## src/rtl/arm_pkg.sv

```systemverilog
// Shared ARM data-path definitions: shift encodings, operand-stage FSM states
// and the request fields held across the Rs read cycle.
package arm_pkg;

  localparam logic [1:0] SHIFT_LSL = 2'b00;
  localparam logic [1:0] SHIFT_LSR = 2'b01;
  localparam logic [1:0] SHIFT_ASR = 2'b10;
  localparam logic [1:0] SHIFT_ROR = 2'b11;

  typedef enum logic {
    SOP_IDLE    = 1'b0,
    SOP_RS_READ = 1'b1
  } sop_state_e;

  // Request fields kept while Rs is being read
  typedef struct packed {
    logic [31:0] rm;
    logic [1:0]  stype;
    logic        cin;
  } sop_req_t;

endpackage

```

## src/rtl/shifter_operand_stage_if.sv

```systemverilog
// Operand-2 stage bus: request side, Rs read port, carry input and result side.
// master = decode/ALU side driving the stage, slave = the stage itself.
interface shifter_operand_stage_if;
  logic        in_valid;
  logic        in_ready;
  logic        is_imm;
  logic [7:0]  imm8;
  logic [3:0]  rot4;
  logic [31:0] rm_data;
  logic [1:0]  shift_type;
  logic        shift_by_reg;
  logic [4:0]  shift_imm;
  logic        rs_rd;
  logic [7:0]  rs_data;
  logic        carry_in;
  logic        out_valid;
  logic        out_ready;
  logic [31:0] op2;
  logic        shifter_carry;

  modport master (
    output in_valid, is_imm, imm8, rot4, rm_data, shift_type, shift_by_reg,
           shift_imm, rs_data, carry_in, out_ready,
    input  in_ready, rs_rd, out_valid, op2, shifter_carry
  );

  modport slave (
    input  in_valid, is_imm, imm8, rot4, rm_data, shift_type, shift_by_reg,
           shift_imm, rs_data, carry_in, out_ready,
    output in_ready, rs_rd, out_valid, op2, shifter_carry
  );
endinterface

```

## src/rtl/barrel_shifter.sv

```systemverilog
// 32-bit rotator: rotate din by amt, left when dir_lr=1, right otherwise.
module barrel_shifter (
  input  logic [31:0] din,
  input  logic [4:0]  amt,
  input  logic        dir_lr,
  output logic [31:0] dout
);
  logic [4:0]  ramt;
  logic [63:0] dbl;

  // a left rotate by a equals a right rotate by (32 - a) mod 32
  assign ramt = dir_lr ? 5'(~amt + 5'd1) : amt;
  assign dbl  = {din, din} >> ramt;
  assign dout = dbl[31:0];
endmodule

```

## src/rtl/shifter_operand_stage.sv

```systemverilog
// Registered ARM operand-2 stage: rotated immediates, immediate and
// register-specified shifts built around a single rotator, with a one-deep
// output register and a valid/ready handshake on both sides.
module shifter_operand_stage
  import arm_pkg::*;
(
  input logic                    clk,
  input logic                    rst_n,
  shifter_operand_stage_if.slave bus
);
  sop_state_e  state_q, state_d;
  sop_req_t    req_q;
  logic        out_valid_q, carry_q;
  logic [31:0] op2_q;

  logic        slot_free, accept, go_reg, load;
  logic        use_imm, by_reg, cin;
  logic [31:0] rm;
  logic [1:0]  stype;
  logic [7:0]  n8;
  logic [4:0]  amt;
  logic        dir_lr, big, exact32;
  logic [31:0] rot_in, rot_out, keep_l, keep_r, fill, res;
  logic        res_c;

  assign slot_free = !out_valid_q || bus.out_ready;
  assign accept    = bus.in_valid && bus.in_ready;
  assign go_reg    = !bus.is_imm && bus.shift_by_reg;

  // Operand source: live request while idle, latched request plus Rs while reading Rs
  always_comb begin
    use_imm = bus.is_imm;
    by_reg  = 1'b0;
    rm      = bus.rm_data;
    stype   = bus.shift_type;
    cin     = bus.carry_in;
    n8      = {3'b000, bus.shift_imm};
    if (state_q == SOP_RS_READ) begin
      use_imm = 1'b0;
      by_reg  = 1'b1;
      rm      = req_q.rm;
      stype   = req_q.stype;
      cin     = req_q.cin;
      n8      = bus.rs_data;
    end
  end

  assign amt     = use_imm ? {bus.rot4, 1'b0} : n8[4:0];
  assign dir_lr  = !use_imm && (stype == SHIFT_LSL);
  assign rot_in  = use_imm ? {24'd0, bus.imm8} : rm;
  assign big     = |n8[7:5];
  assign exact32 = (n8 == 8'd32);

  barrel_shifter u_rot (
    .din    (rot_in),
    .amt    (amt),
    .dir_lr (dir_lr),
    .dout   (rot_out)
  );

  // Keep masks: LSL keeps bits at or above amt, right shifts keep the low 32-amt bits
  always_comb begin
    for (int i = 0; i < 32; i++) begin
      keep_l[i] = (6'(i) >= {1'b0, amt});
      keep_r[i] = ((6'(i) + {1'b0, amt}) < 6'd32);
    end
  end

  assign fill = {32{rm[31]}} & ~keep_r;

  // ARM shift semantics on top of the rotator; the carry is taken from the
  // rotated word (bit 0 for LSL, bit 31 for right shifts) for in-range amounts
  always_comb begin
    res   = rot_out;
    res_c = rot_out[31];
    if (use_imm) begin
      res_c = (bus.rot4 == 4'd0) ? cin : rot_out[31];
    end else if (n8 == 8'd0 && (by_reg || stype == SHIFT_LSL)) begin
      res   = rm;
      res_c = cin;
    end else begin
      case (stype)
        SHIFT_LSL:
          if (big) begin
            res   = '0;
            res_c = exact32 & rm[0];
          end else begin
            res   = rot_out & keep_l;
            res_c = rot_out[0];
          end
        SHIFT_LSR:
          if (big || n8 == 8'd0) begin       // #0 encodes LSR #32
            res   = '0;
            res_c = (exact32 || n8 == 8'd0) & rm[31];
          end else begin
            res   = rot_out & keep_r;
          end
        SHIFT_ASR:
          if (big || n8 == 8'd0) begin       // #0 encodes ASR #32
            res   = {32{rm[31]}};
            res_c = rm[31];
          end else begin
            res   = (rot_out & keep_r) | fill;
          end
        default:
          if (n8 == 8'd0) begin              // immediate ROR #0 is RRX
            res   = {cin, rm[31:1]};
            res_c = rm[0];
          end else if (n8[4:0] == 5'd0) begin
            res   = rm;
            res_c = rm[31];
          end
      endcase
    end
  end

  // FSM state register
  always_ff @(posedge clk or negedge rst_n) begin
    if (!rst_n) state_q <= SOP_IDLE;
    else        state_q <= state_d;
  end

  // FSM next state: Rs read holds until the output slot can take the result
  always_comb begin
    state_d = state_q;
    case (state_q)
      SOP_IDLE:    if (accept && go_reg) state_d = SOP_RS_READ;
      SOP_RS_READ: if (slot_free)        state_d = SOP_IDLE;
      default:                           state_d = SOP_IDLE;
    endcase
  end

  // FSM outputs: Rs strobe, request ready, result load
  always_comb begin
    bus.rs_rd    = (state_q == SOP_RS_READ);
    bus.in_ready = (state_q == SOP_IDLE) && slot_free;
    load         = (state_q == SOP_RS_READ) ? slot_free : (accept && !go_reg);
  end

  // Latch request fields on accept for use during the Rs read
  always_ff @(posedge clk or negedge rst_n) begin
    if (!rst_n)      req_q <= '0;
    else if (accept) req_q <= '{rm: bus.rm_data, stype: bus.shift_type, cin: bus.carry_in};
  end

  // Output register: load a new result or drain on out_ready, otherwise hold
  always_ff @(posedge clk or negedge rst_n) begin
    if (!rst_n) begin
      out_valid_q <= 1'b0;
      op2_q       <= '0;
      carry_q     <= 1'b0;
    end else if (load) begin
      out_valid_q <= 1'b1;
      op2_q       <= res;
      carry_q     <= res_c;
    end else if (bus.out_ready) begin
      out_valid_q <= 1'b0;
    end
  end

  assign bus.out_valid     = out_valid_q;
  assign bus.op2           = op2_q;
  assign bus.shifter_carry = carry_q;
endmodule

```

## src/flat_wrapper.sv

```systemverilog
// flat-port wrapper written by rule: the top's interface ports become plain ports
module shifter_operand_stage_flat import arm_pkg::*;
  (clk, rst_n, bus_in_valid, bus_is_imm, bus_imm8, bus_rot4, bus_rm_data, bus_shift_type, bus_shift_by_reg, bus_shift_imm, bus_rs_data, bus_carry_in, bus_out_ready, bus_in_ready, bus_rs_rd, bus_out_valid, bus_op2, bus_shifter_carry);
  shifter_operand_stage_if bus_i ();
  input logic clk;
  input logic rst_n;
  input wire logic [$bits(bus_i.in_valid)-1:0] bus_in_valid;
  input wire logic [$bits(bus_i.is_imm)-1:0] bus_is_imm;
  input wire logic [$bits(bus_i.imm8)-1:0] bus_imm8;
  input wire logic [$bits(bus_i.rot4)-1:0] bus_rot4;
  input wire logic [$bits(bus_i.rm_data)-1:0] bus_rm_data;
  input wire logic [$bits(bus_i.shift_type)-1:0] bus_shift_type;
  input wire logic [$bits(bus_i.shift_by_reg)-1:0] bus_shift_by_reg;
  input wire logic [$bits(bus_i.shift_imm)-1:0] bus_shift_imm;
  input wire logic [$bits(bus_i.rs_data)-1:0] bus_rs_data;
  input wire logic [$bits(bus_i.carry_in)-1:0] bus_carry_in;
  input wire logic [$bits(bus_i.out_ready)-1:0] bus_out_ready;
  output wire logic [$bits(bus_i.in_ready)-1:0] bus_in_ready;
  output wire logic [$bits(bus_i.rs_rd)-1:0] bus_rs_rd;
  output wire logic [$bits(bus_i.out_valid)-1:0] bus_out_valid;
  output wire logic [$bits(bus_i.op2)-1:0] bus_op2;
  output wire logic [$bits(bus_i.shifter_carry)-1:0] bus_shifter_carry;
  assign bus_i.in_valid = bus_in_valid;
  assign bus_i.is_imm = bus_is_imm;
  assign bus_i.imm8 = bus_imm8;
  assign bus_i.rot4 = bus_rot4;
  assign bus_i.rm_data = bus_rm_data;
  assign bus_i.shift_type = bus_shift_type;
  assign bus_i.shift_by_reg = bus_shift_by_reg;
  assign bus_i.shift_imm = bus_shift_imm;
  assign bus_i.rs_data = bus_rs_data;
  assign bus_i.carry_in = bus_carry_in;
  assign bus_i.out_ready = bus_out_ready;
  assign bus_in_ready = bus_i.in_ready;
  assign bus_rs_rd = bus_i.rs_rd;
  assign bus_out_valid = bus_i.out_valid;
  assign bus_op2 = bus_i.op2;
  assign bus_shifter_carry = bus_i.shifter_carry;
  shifter_operand_stage u_core (.clk(clk), .rst_n(rst_n), .bus(bus_i));
endmodule
```

## config.mk

```make
export PLATFORM = ihp-sg13g2
export DESIGN_NAME = shifter_operand_stage_flat
export DESIGN_NICKNAME = d
export VERILOG_FILES = /design/src/rtl/arm_pkg.sv /design/src/rtl/shifter_operand_stage_if.sv /design/src/rtl/barrel_shifter.sv /design/src/rtl/shifter_operand_stage.sv /design/src/flat_wrapper.sv
export SDC_FILE = /design/constraint.sdc
export NUM_CORES = 1
export LEC_CHECK = 0
export ABC_AREA = 1
export ABC_CLOCK_PERIOD_IN_PS = 2300
export BUFFER_PORTS_ARGS = -buffer_cell sg13g2_buf_2
export CORE_ASPECT_RATIO = 0.9
export CORE_MARGIN = 20
export CORE_UTILIZATION = 60
export CTS_CLUSTER_SIZE = 6
export DETAILED_ROUTE_END_ITERATION = 10
export PLACE_DENSITY = 0.89
export SYNTH_ARGS = -nofsm -noshare
export SYNTH_HDL_FRONTEND = slang
export SYNTH_SLANG_ARGS = --single-unit
```

## constraint.sdc

```tcl
create_clock -name clk -period 2.3 [get_ports clk]
set_input_delay 0.23 -clock clk [delete_from_list [all_inputs] [get_ports clk]]
set_output_delay 0.23 -clock clk [all_outputs]
set_load 0.1 [all_outputs]
```

# Yosys cells after proc, flatten, opt, wreduce, memory -nomap -nowiden
# Index checks and enable logic that the tools add are counted.
# W data, S select, Z words.
[totals]
word_cells = 168
in_bits = 66
out_inout_bits = 36
reg_bits = 70
[classes]
reduce_logical = 21
n_mux = 32
eq_ne = 3
add_sub_neg = 32
shifts = 1
order_cmp = 63
bitwise_logic = 9
[ops]
columns = ["cell", "n"]
rows = [
  ["$mux W32", 9],
  ["$lt A6 B6 Y1 const B", 31],
  ["$add A5 B5 Y6 const A", 16],
  ["$and A32 B32 Y32", 3],
  ["$pmux W32 S3", 1],
  ["$ge A5 B5 Y1 const A", 15],
  ["$shr A64 B5 Y32", 1],
  ["$add A4 B5 Y6 const A", 8],
  ["$ge A4 B5 Y1 const A", 8],
  ["$not A32 Y32", 1],
  ["$or A32 B32 Y32", 1],
  ["$add A3 B5 Y6 const A", 4],
  ["$ge A3 B5 Y1 const A", 4],
  ["$mux W1", 16],
  ["$add A2 B5 Y6 const A", 2],
  ["$ge A1 B5 Y1 const A", 2],
  ["$ge A2 B5 Y1 const A", 2],
  ["$mux W5", 2],
  ["$eq A8 B6 Y1 const B", 1],
  ["$logic_not A8 Y1", 1],
  ["$mux W8", 1],
  ["$logic_and A1 B1 Y1", 7],
  ["$add A1 B5 Y6 const A", 1],
  ["$lt A5 B6 Y1 const B", 1],
  ["other kinds (16)", 23],
]

# Longest topological paths before layout
# Gate-level depths: netlist of the first run.
[depth]
ltp_word = 12
depth_mapped = 25
mapped_depth_nobuf = 23

# Cells and area by module
# A second synthesis of the first run with hierarchy kept.
[hier_totals]
hier_cells = 1483
hier_area_um2 = 15403.5
[by_module_without_submodules]
columns = ["module", "area_each_um2", "cells_each", "seq_area_each_um2", "n_inst"]
rows = [
  ["shifter_operand_stage", 11264.8, 1011, 3429.2, 1],
  ["barrel_shifter", 4138.6, 472, 0.0, 1],
]

# Least setup slack after synthesis of the first run
# Ideal clock, no wire load.
[synth_timing]
path_kind = "reg2reg"
startpoint = "register u_core.state_q (netlist: u_core.bus.rs_rd)"
endpoint = "register u_core.req_q[31] (netlist bit)"
setup_time_ns = 0.118
path_stages_with_launch = 10
arrival_ns = 2.222
period_less_slack_ns = 2.340
slack_ns = -0.040
required_ns = 2.182
path_buffers = 6
cell_sequence = "dfrbpq_1 buf_16 buf_8 buf_2 buf_2 a21oi_1 nand2_1 buf_1 buf_1 mux2_1"
[synth_between]
elab_chain_cells = 3
[synth_lines]
columns = ["element", "line", "rtl"]
rows = [
  ["start, declared", "shifter_operand_stage.sv:11", "sop_state_e state_q, state_d;"],
  ["start signal, assigned", "shifter_operand_stage.sv:120", "else state_q <= state_d;"],
  ["$not A1 Y1", "shifter_operand_stage.sv:136", "bus.in_ready = (state_q == SOP_IDLE) && slot_free;"],
  ["$logic_and A1 B1 Y1", "shifter_operand_stage.sv:136", ""],
  ["named net bus_in_ready", "flat_wrapper.sv:18", "output wire logic [$bits(bus_i.in_ready)-1:0] bus_in_ready;"],
  ["$logic_and A1 B1 Y1", "shifter_operand_stage.sv:27", "assign accept = bus.in_valid && bus.in_ready;"],
  ["end signal, assigned", "shifter_operand_stage.sv:143", "else if (accept) req_q <= '{rm: bus.rm_data, stype: bus.shift_type, cin: bus.carry_in};"],
  ["end, declared", "shifter_operand_stage.sv:12", "sop_req_t req_q;"],
]
# The timed path passes the listed nets, and every way through them passes these cells.
# A chain may end at the register's enable or synchronous reset.

# Worst setup path after layout of the first run
[layout_timing]
startpoint = "register u_core.state_q (netlist: u_core.bus.rs_rd)"
endpoint = "register u_core.op2_q[30] (netlist: u_core.bus.op2[30])"
[layout_between]
elab_chain_cells = 12
word_cells_on_any_way = 43
classes_between = "2 x add/sub; 2 x order compare; 2 x eq/ne; 1 x shift; 17 x mux; 7 x bitwise; 12 x reduce/logical"
[layout_lines]
columns = ["element", "line", "rtl"]
rows = [
  ["$mux W8 or $mux W1 (tied branches)", "shifter_operand_stage.sv:38", "if (state_q == SOP_RS_READ) begin"],
  ["$mux W5", "shifter_operand_stage.sv:48", "assign amt = use_imm ? {bus.rot4, 1'b0} : n8[4:0];"],
  ["$not A5 Y5", "barrel_shifter.sv:12", "assign ramt = dir_lr ? 5'(~amt + 5'd1) : amt;"],
  ["$add A5 B1 Y5", "barrel_shifter.sv:12", ""],
  ["$mux W5", "barrel_shifter.sv:12", ""],
  ["$shr A64 B5 Y32", "barrel_shifter.sv:13", "assign dbl = {din, din} >> ramt;"],
  ["$and A32 B32 Y32", "shifter_operand_stage.sv:96, shifter_operand_stage.sv:103", ""],
  ["$or A32 B32 Y32", "shifter_operand_stage.sv:103", "res = (rot_out & keep_r) | fill;"],
  ["$mux W32", "shifter_operand_stage.sv:99", "if (big || n8 == 8'd0) begin"],
  ["$pmux W32 S3", "shifter_operand_stage.sv:82", "case (stype)"],
  ["$mux W32", "shifter_operand_stage.sv:78", "end else if (n8 == 8'd0 && (by_reg || stype == SHIFT_LSL)) begin"],
  ["$mux W32", "shifter_operand_stage.sv:76", "if (use_imm) begin"],
  ["end signal, assigned", "shifter_operand_stage.sv:154", "op2_q <= res;"],
  ["end, declared", "shifter_operand_stage.sv:14", "logic [31:0] op2_q;"],
]
# Several ways; a longest one is shown, not always the timed one.

==> impl_metrics.json, run 1 <==
{
  "status": "finished with violations",
  "violations": "max-fanout violations, negative setup slack",
  "yosysTopAreaCellShare": 0.236,
  "core-area_um2": 23500,
  "crit_required_ps": 2480,
  "fin_area_um2": 17500,
  "synth-seq-area-share": 0.236,
  "period_needed_ps": 2350,
  "min_period_over_period": 1.02,
  "dr_wl_metal3_mm": 19.2,
  "syn_area_um2": 14500,
  "crit_type": "reg -> reg",
  "hp-class": "in -> reg",
  "synthCells": 1356,
  "worst_slew_pin_slew_ps": 341,
  "routabilityCongestion": 0.619,
  "firstDrtPassIters": 7,
  "antenna_found_initial": 0,
  "fin_nets": 1709,
  "cts_made_buffers": 17,
  "initial_core_util": 0.619,
  "drtIter0Drc": 1560,
  "fin_skew_ps": 5.21,
  "r2r-start": "u_core.bus.rs_rd",
  "seq_area_um2": 3430,
  "diodes": 0,
  "setup_tns_ps": -174,
  "power_density_nw_per_um2": 405,
  "taps": 0,
  "layout_setup_ws_ps": -53.1,
  "ys_top_cells_by_count": "nand2_1 (357), o21ai_1 (192), nand3_1 (146)",
  "hold_start": "bus_rm_data[3]",
  "wl_metal4_mm": 10.2,
  "vdd.ir_drop.worst_mv": 17.9,
  "placed_cells": 1582,
  "clk_latency_ps": 300,
  "drc_errors": 0,
  "cts.path.max_buffers": 2,
  "clkSinkCount": 70,
  "ctsHoldBuffers": 0,
  "dieHeight_um": 188,
  "dieArea_um2": 38300,
  "clk_pin_slew_ps": 30,
  "synth-seq-cells": 70,
  "final_util": 0.746,
  "synth_area_leaders": "dfrbpq_1 (24%), nand2_1 (18%), o21ai_1 (12%), nand3_1 (9.1%), a21oi_1 (6.0%)",
  "cts_tree": "built",
  "drv_cap": 0,
  "final_cells": 1651,
  "wirelength_mm": 49.9,
  "synth-warning-count": 1,
  "drv_fanout": 1,
  "slew_viol_final": 0,
  "multiInputGateArea_um2": 9350,
  "synth_most_common_cell": "nand2_1",
  "grt_setup_unrepaired": "true",
  "area_delta_synth_final_pct": 20.6,
  "cts_max_level": 4,
  "routedWlPerCell_um": 30.2,
  "pre_cts_ws_ps": 4.29,
  "ant_nets": 0,
  "metal2_length_mm": 18.9,
  "via_per_inst": 7.26,
  "n_fill_cell": 1017,
  "grt_max_degree": 17,
  "syn-num-nets": 1422,
  "critPathLaunch": "u_core.bus.rs_rd",
  "fp-row-count": 38,
  "place_area_um2": 16100,
  "clk_root_buffer_cell": "buf_8",
  "startpoint_type": "flip-flop",
  "finalSetupViolations": 9,
  "io_buffers": 101,
  "slew_headroom": 0.864,
  "power.leakage_nw": 514,
  "die_x_um": 204,
  "hold_violations": 0,
  "synthFlopType": "dfrbpq_1",
  "grt_util_all_layers": 0.156,
  "r2r_slack_ps": -50,
  "post-dp-hpwl_mm": 36.6,
  "via_count": 12000,
  "timing.fmax_mhz": 425,
  "syn_avg_cell_area_um2": 10.7,
  "overflow": 0,
  "critPathCaptureType": "flip-flop",
  "crit_path_max_fanout": 8,
  "worstPathArrival_ps": 2540,
  "grt_pass1_vias": 9970,
  "ios": 102,
  "drive_gt1_frac": 0.161,
  "netlist.top_cell.by_area": "dfrbpq_1",
  "grt_pass1_wl_mm": 69.3,
  "ys_types": 32
}
what timing repair did:
| item | CTS | global route |
|---|---|---|
| pin swaps | 0 | 54 |
| gates resized for setup | 1 | 83 |
| gates cloned | 0 | 0 |
| setup buffers | 0 | 44 |
| setup endpoints to repair | 8 | 31 |
per-layer routing:
metal / vias to the layer above / track usage / share of wire
Metal5: - / 0.00479 / 0.030
Metal1: 5138 / - / -
Metal3: 1500 / 0.230 / 0.39
Metal4: 173 / 0.0288 / 0.20
Metal2: 5172 / 0.380 / 0.38
stage by stage:
| stage | power, W | hold WS, ps |
|---|---|---|
| after global placement | 0.00516 | 278 |
| final | 0.00711 | 133 |
| after detailed placement | 0.00523 | 283 |
| after floorplan | 0.00439 | 268 |
| after CTS | 0.00682 | 115 |
| after global routing | 0.00735 | 121 |
sequential cells by signal, summed over array words and instances, names as in the netlist:
signal / count
u_core.req_q: 35
u_core.bus.op2: 32
u_core.bus.out_valid: 1
u_core.bus.rs_rd: 1
u_core.bus.shifter_carry: 1
power by group:
part           switching, W  total (W)  internal [W]
combinational       0.00239    0.00336      0.000968
clock              0.000503    0.00156       0.00105
sequential         0.000119    0.00219       0.00207
placed cells by master (no fill, tap or decap):
cell type and n:
nand2_1 330, buf_1 206, o21ai_1 192, nand3_1 146, buf_2 133, inv_1 131
a21oi_1 93, nor2_1 84, dfrbpq_1 69, nand2_2 55, nand2b_1 26, a22oi_1 26
a221oi_1 25, a21o_1 18, buf_16 17, buf_8 14, inv_2 12, nor3_1 11
nor2_2 9, buf_4 9, mux2_1 8, nor2b_1 6, and2_1 6, a21oi_2 4
xnor2_1 4, inv_4 3, and2_2 3, nor4_1 3, nor2b_2 2, nand2b_2 2
nor3_2 1, nand3b_1 1, or2_1 1, dfrbpq_2 1
worst max-delay path, stage by stage (launching register included):
cell	delay (ps)
dfrbpq_2	230
inv_4	60
nand2_2	130
inv_4	80
nand2b_1	100
nand2_2	80
nand2_2	80
nand3_1	90
nand2_2	170
buf_8	130
buf_2	90
nand2_2	40
nand3_1	150
nand3_1	130
nand3_1	170
nand3_1	80
nand2_1	80
nor2_2	80
nand2_2	60
nand2_1	50
nand2_2	70
nand2_2	40
nand2_2	40
layout make-up:
cell class / instances / share of cell area
Clock buffer: 17 / 0.0427
Multi-Input combinational cell: 1056 / 0.533
Sequential cell: 70 / 0.196
Timing Repair Buffer: 362 / 0.181
Clock inverter: 10 / 0.00310
Inverter: 136 / 0.0444
logic make-up (layout without fill, tap and decap cells):
family,after synthesis,count (layout),share of synthesized area
buffers and inverters,230,525,0.131
multiplexers,8,8,0.00998
flip-flops,70,70,0.236
AND/OR/NAND/NOR,686,686,0.379
AO/OA/AOI/OAI,358,358,0.241
XOR/XNOR,4,4,0.00399
worst paths after layout:
check / to / cells after the start
max in group asynchronous: u_core.bus.op2[13] / 4
hold / removal: u_core.req_q[6] / 3
setup / recovery: u_core.bus.op2[30] / 22
setup reg to reg: u_core.bus.op2[30] / 22
hold reg to reg: u_core.req_q[24] / 2
min in group asynchronous: u_core.bus.op2[10] / 1
(Power assumes the default switching activity.)
==> run 2: changes to the inputs <==
==> constraint.sdc (replaced) <==
create_clock -name clk -period 2.3 [get_ports clk]
set_input_delay 0.345 -clock clk [delete_from_list [all_inputs] [get_ports clk]]
set_output_delay 0.345 -clock clk [all_outputs]
set_load 0.1 [all_outputs]
==> run 2 against run 1 <==
The run still ends with max-fanout violations, negative setup slack unresolved. Via count up 4.1%. Total power up 2.0%. Non-clock buffer count up 47. Clock-buffer cell count unchanged. First-iteration DRC count up 12%. Worst setup slack worse by 100 ps. Sequential share of layout area down 0.53 points. Worst hold slack better by 95 ps. Final cell count up 2.8%. Critical path type unchanged. Critical endpoint unchanged. Largest cell class unchanged. Largest power group unchanged.
==> impl_metrics.json, run 2 (same netlist as run 1, synthesis figures left out) <==
{
  "worstPathCellList": "inv_4, buf_1, o21ai_1, inv_1, nor3_1, nand2_2, nor2_1, inv_1, buf_1, nor2_1, nor2_1, o21ai_1, o21ai_1, nand3_1, nand2_1, nor2_1, nand2_1, nand2_1, nand2_2, nand2_2, nand2_2",
  "min_period_over_period": 1.07,
  "io_buffers": 101,
  "crit_type": "reg -> reg",
  "via_count": 12500,
  "ios": 102,
  "overflow": 0,
  "final_util": 0.767,
  "firstDrtPassIters": 5,
  "fin_area_um2": 18000,
  "hold_violations": 0,
  "worst_slew_pin_slew_ps": 413,
  "slew_headroom": 0.835,
  "grt_pass1_wl_mm": 70.4,
  "clk_root_buffer_cell": "buf_8",
  "routedWlPerCell_um": 30.5,
  "crit_required_ps": 2490,
  "power.leakage_nw": 502,
  "clkSinkCount": 70,
  "timing.fmax_mhz": 407,
  "drtIter0Drc": 1748,
  "antenna_found_initial": 0,
  "drv_cap": 0,
  "place_area_um2": 16500,
  "busiest_layer": "Metal2",
  "violations": "max-fanout violations, negative setup slack",
  "slew_viol_final": 0,
  "drc_errors": 0,
  "drv_fanout": 1,
  "seq_area_um2": 3430,
  "most-common-layout-cells": "nand2_1 (337), buf_1 (238), o21ai_1 (192)",
  "cts_tree": "built",
  "clk_latency_ps": 310,
  "startpoint_type": "flip-flop",
  "critPathCaptureType": "flip-flop",
  "worstPathArrival_ps": 2650,
  "ctsHoldBuffers": 0,
  "pre_cts_ws_ps": -25.4,
  "vdd.ir_drop.worst_mv": 11.6,
  "grt_util_all_layers": 0.159,
  "fin_nets": 1756,
  "layout_commonest_cell": "nand2_1",
  "largest_reg_flops": 35,
  "drive_gt1_frac": 0.164,
  "layout_setup_ws_ps": -158,
  "multiInputGateArea_um2": 9380,
  "initial_core_util": 0.619,
  "cts_made_buffers": 17,
  "via_per_inst": 7.34,
  "grt_setup_unrepaired": "true",
  "post-dp-hpwl_mm": 36.6,
  "hp-class": "in -> reg",
  "cts.path.max_buffers": 2,
  "dieArea_um2": 38300,
  "core-area_um2": 23500,
  "die_x_um": 204,
  "dieHeight_um": 188,
  "crit_path_max_fanout": 8,
  "wirelength_mm": 51.8,
  "area_delta_synth_final_pct": 24.0,
  "ant_nets": 0,
  "use_metal4": 0.0366,
  "clk_pin_slew_ps": 30,
  "slowest_delay_ps": 260,
  "setup_tns_ps": -1640,
  "critPathSlowestCell": "dfrbpq_2",
  "taps": 0,
  "fin_skew_ps": 17.7,
  "top_register": "u_core.req_q",
  "diodes": 0,
  "fp-row-count": 38,
  "status": "finished with violations",
  "grt_max_degree": 17,
  "n_fill_cell": 947,
  "period_needed_ps": 2460,
  "finalSetupViolations": 27,
  "power_density_nw_per_um2": 402,
  "routabilityCongestion": 0.638,
  "use_metal3": 0.229,
  "cts_max_level": 4,
  "metal2_usage": 0.382,
  "grt_pass1_vias": 10300
}
[run 2: cell count changes in the layout (fill, tap and decap cells not counted), sizes merged]
cell  previous run  this run
buf            379       426
[run 2: what timing repair did]
item / CTS / global route
setup buffers: 1 / 46
setup endpoints to repair: 9 / 31
pin swaps: 1 / 58
resized for setup: 4 / 86
cloned: 0 / 0
[run 2: worst paths after layout]
check | startpoint | endpoint | slack [ps] | depth (start not counted)
max | u_core.bus.rs_rd | u_core.bus.op2[30] | -160 | 21
min | bus_rm_data[2] | u_core.req_q[5] | 230 | 3
max reg2reg | u_core.bus.rs_rd | u_core.bus.op2[30] | -160 | 21
min reg2reg | u_core.req_q[9] | u_core.req_q[9] | 290 | 2
max in group asynchronous | rst_n | u_core.req_q[8] | 1430 | 3
min in group asynchronous | rst_n | u_core.bus.shifter_carry | 290 | 1
[run 2: routing by layer]
layer,part of all wire,routed length [um]
Metal2,0.37,19400
Metal5,0.047,2460
Metal4,0.22,11200
Metal3,0.36,18700
[run 2: metrics by stage]
stage	power, W	std cells	hold slack, ps
final	0.00725	1698	229
after global routing	0.00749	1698	199
after global placement	0.00525	1625	277
after detailed placement	0.00532	1625	282
after floorplan	0.00439	1356	268
after CTS	0.00691	1653	215
[run 2: critical path: cells and delay by family (launching register included)]
kind	cells	cell delay, ps
buffers and inverters	5	540
DFF	1	260
AOI/OAI and AO/OA	3	350
and+or+nand+nor	13	1180
[run 2: layout make-up]
class / instances / share of cell area
Clock buffer: 17 / 0.0415
Clock inverter: 10 / 0.00302
Timing Repair Buffer: 409 / 0.202
Inverter: 136 / 0.0430
Sequential cell: 70 / 0.190
Multi-Input combinational cell: 1056 / 0.520
[run 2: power breakdown]
part	switching [W]	internal, W	total [W]
clock	0.000505	0.00106	0.00156
sequential	0.000125	0.00207	0.00219
combinational	0.00245	0.00105	0.00350
total	0.00308	0.00418	0.00725
==> run 3: changes to the inputs <==
Settings changed: ABC_CLOCK_PERIOD_IN_PS 2300 to 2000, CORE_UTILIZATION 60 to 56, PLACE_DENSITY 0.89 to 0.88, SETUP_SLACK_MARGIN from default to 0.5.
Clock period 2.3 ns to 2 ns, I/O delays scaled along.
==> run 3 against run 2 <==
The run ends with design-rule violations, max-fanout violations, negative setup slack unresolved. Clock skew up 23 ps. Wire length up 43%. Utilization up 4.6 points. Clock-buffer cell count unchanged. Worst setup slack worse by 580 ps. Sequential power rose by 17%. Final cell count increased by 11%. Fmax fell by 10%. Via count rose by 27%. Clock power up 20%. Largest power group unchanged. Highest routed layer unchanged.
==> impl_metrics.json, run 3 (same netlist as run 1, synthesis figures left out) <==
{
  "fin_skew_ps": 41.2,
  "hold_end": "u_core.req_q[8]",
  "pre_cts_ws_ps": -376,
  "seq_area_um2": 3430,
  "clk_root_buffer_cell": "buf_8",
  "p_comb_frac": 0.528,
  "crit_required_ps": 2200,
  "cts_made_buffers": 17,
  "setup_tns_ps": -16270,
  "violations": "design-rule violations, max-fanout violations, negative setup slack",
  "taps": 0,
  "slew_headroom": 0.836,
  "post-dp-hpwl_mm": 40.4,
  "reg2regPathDepth": 21,
  "drv_fanout": 1,
  "grt_max_degree": 17,
  "cts.path.max_buffers": 2,
  "dieHeight_um": 193,
  "slew_viol_final": 0,
  "multiInputGateArea_um2": 9710,
  "path_buf_inv": 6,
  "final_util": 0.813,
  "hold_violations": 0,
  "hold_depth": 3,
  "clk_latency_ps": 350,
  "slowest_delay_ps": 250,
  "firstDrtPassIters": 11,
  "clk_pin_slew_ps": 30,
  "power_density_nw_per_um2": 463,
  "drv_cap": 0,
  "min_period_over_period": 1.37,
  "clock_power_share": 0.199,
  "wirelength_mm": 74.2,
  "grt_setup_unrepaired": "true",
  "regToRegEndpoint": "u_core.bus.shifter_carry",
  "cts_tree": "built",
  "hold_start": "bus_rm_data[5]",
  "antenna_found_initial": 0,
  "status": "finished with violations",
  "worst_slew_pin_slew_ps": 411,
  "p_int_w": 0.00517,
  "switching_power_w": 0.00423,
  "dieArea_um2": 40500,
  "drive_gt1_frac": 0.233,
  "r2r_slack_ps": -740,
  "vdd.ir_drop.worst_mv": 16.4,
  "cpLargestDelayFamily": "simple AND/OR/NAND/NOR gates",
  "seqPwrFrac": 0.273,
  "crit_path_max_fanout": 7,
  "period_needed_ps": 2740,
  "power.leakage_nw": 535,
  "clkSinkCount": 70,
  "placed_cells": 1765,
  "via_count": 15800,
  "startpoint_type": "flip-flop",
  "cts_max_level": 4,
  "initial_core_util": 0.582,
  "routedWlPerCell_um": 39.3,
  "most-common-layout-cells": "buf_1 (359), nand2_1 (275), o21ai_1 (192)",
  "finalSetupViolations": 33,
  "drtIter0Drc": 3108,
  "largest_reg_flops": 35,
  "layout_commonest_cell": "buf_1",
  "drc_errors": 54,
  "timing.fmax_mhz": 365,
  "ant_nets": 0,
  "swShare": 0.450,
  "grt_util_all_layers": 0.211,
  "via_per_inst": 8.40,
  "area_delta_synth_final_pct": 39.5,
  "diodes": 0,
  "power_w": 0.00940,
  "grt_pass1_vias": 13000,
  "overflow": 0,
  "routabilityCongestion": 0.635,
  "critPathSlowestCell": "dfrbpq_2",
  "worstPathCellList": "buf_8, nand2_1, nand2_1, nand3_1, nand3_1, buf_4, nand2_2, buf_8, buf_2, buf_8, o21ai_1, buf_2, nand2_2, nand3_1, nand3_1, nand3_1, nand2_1, nor2b_2, nand2_2, nand2_1, a21oi_2",
  "worstPathArrival_ps": 2940,
  "hp-class": "in -> reg",
  "fin_nets": 1945,
  "crit_path_frequent_cell": "nand3_1",
  "fp-row-count": 39,
  "final_cells": 1887,
  "die_x_um": 210,
  "layout_setup_ws_ps": -739,
  "n_fill_cell": 709,
  "core-area_um2": 25000,
  "critPathCaptureType": "flip-flop",
  "ios": 102,
  "r2r-start": "u_core.bus.rs_rd",
  "io_buffers": 101,
  "top_register": "u_core.req_q",
  "grt_pass1_wl_mm": 94.9,
  "crit_type": "reg -> reg"
}
-- run 3: cell count changes in the layout (fill, tap and decap cells not counted), sizes merged --
cell / before / now
buf: 426 / 615
-- run 3: worst max path at each step --
stage | from | to | slack [ps] | cells after the start
floorplan | u_core.bus.rs_rd | u_core.bus.op2[12] | -50 | 21
global placement | bus_is_imm | u_core.bus.op2[30] | -200 | 20
detailed placement | bus_rs_data[0] | u_core.bus.op2[30] | -380 | 25
CTS | u_core.bus.rs_rd | u_core.bus.op2[26] | -270 | 19
global route | u_core.bus.rs_rd | u_core.bus.shifter_carry | -650 | 23
finish | u_core.bus.rs_rd | u_core.bus.shifter_carry | -740 | 21
-- run 3: routing by layer --
metal   vias to the layer above  routed length, um  GRT usage
Metal2                     6570              23800      0.478
Metal5                        -               5640    0.00863
Metal1                     5602                  -          -
Metal3                     2664              23300      0.268
Metal4                     1008              21400      0.133
-- run 3: power by group through the flow --
stage          clock network [W]  logic [W]  registers (W)
2_1_floorplan                  0    0.00178        0.00333
3_3_place_gp                   0    0.00378        0.00251
3_5_place_dp                   0    0.00389        0.00253
4_1_cts                  0.00180    0.00424        0.00253
5_1_grt                  0.00190    0.00506        0.00257
6_report                 0.00187    0.00496        0.00257
-- run 3: area by class of cell --
cell class / instances / share of cell area
sequential: 70 / 0.169
multi-input combinational: 1056 / 0.478
timing repair buffer: 598 / 0.274
inverter: 136 / 0.0387
clock buffer: 17 / 0.0369
clock inverter: 10 / 0.00268
-- run 3: tightest hold or removal path, stage by stage --
cell and delay (ps):
buf_2 60, inv_1 40, o21ai_1 60
-- run 3: what timing repair did --
item	4_1_cts	5_1_grt
resized for setup	102	96
hold buffers	0	0
setup buffers	51	44
gates cloned	0	0
endpoints found under the setup margin	35	58
pin swaps	59	83
-- run 3: per-stage QoR --
step / cell area [um2] / hold WS [ps]
after detailed placement: 17800 / 284
after floorplan: 14800 / 267
after CTS: 19500 / 171
final: 20300 / 157
after global routing: 20300 / 175
after global placement: 17800 / 277
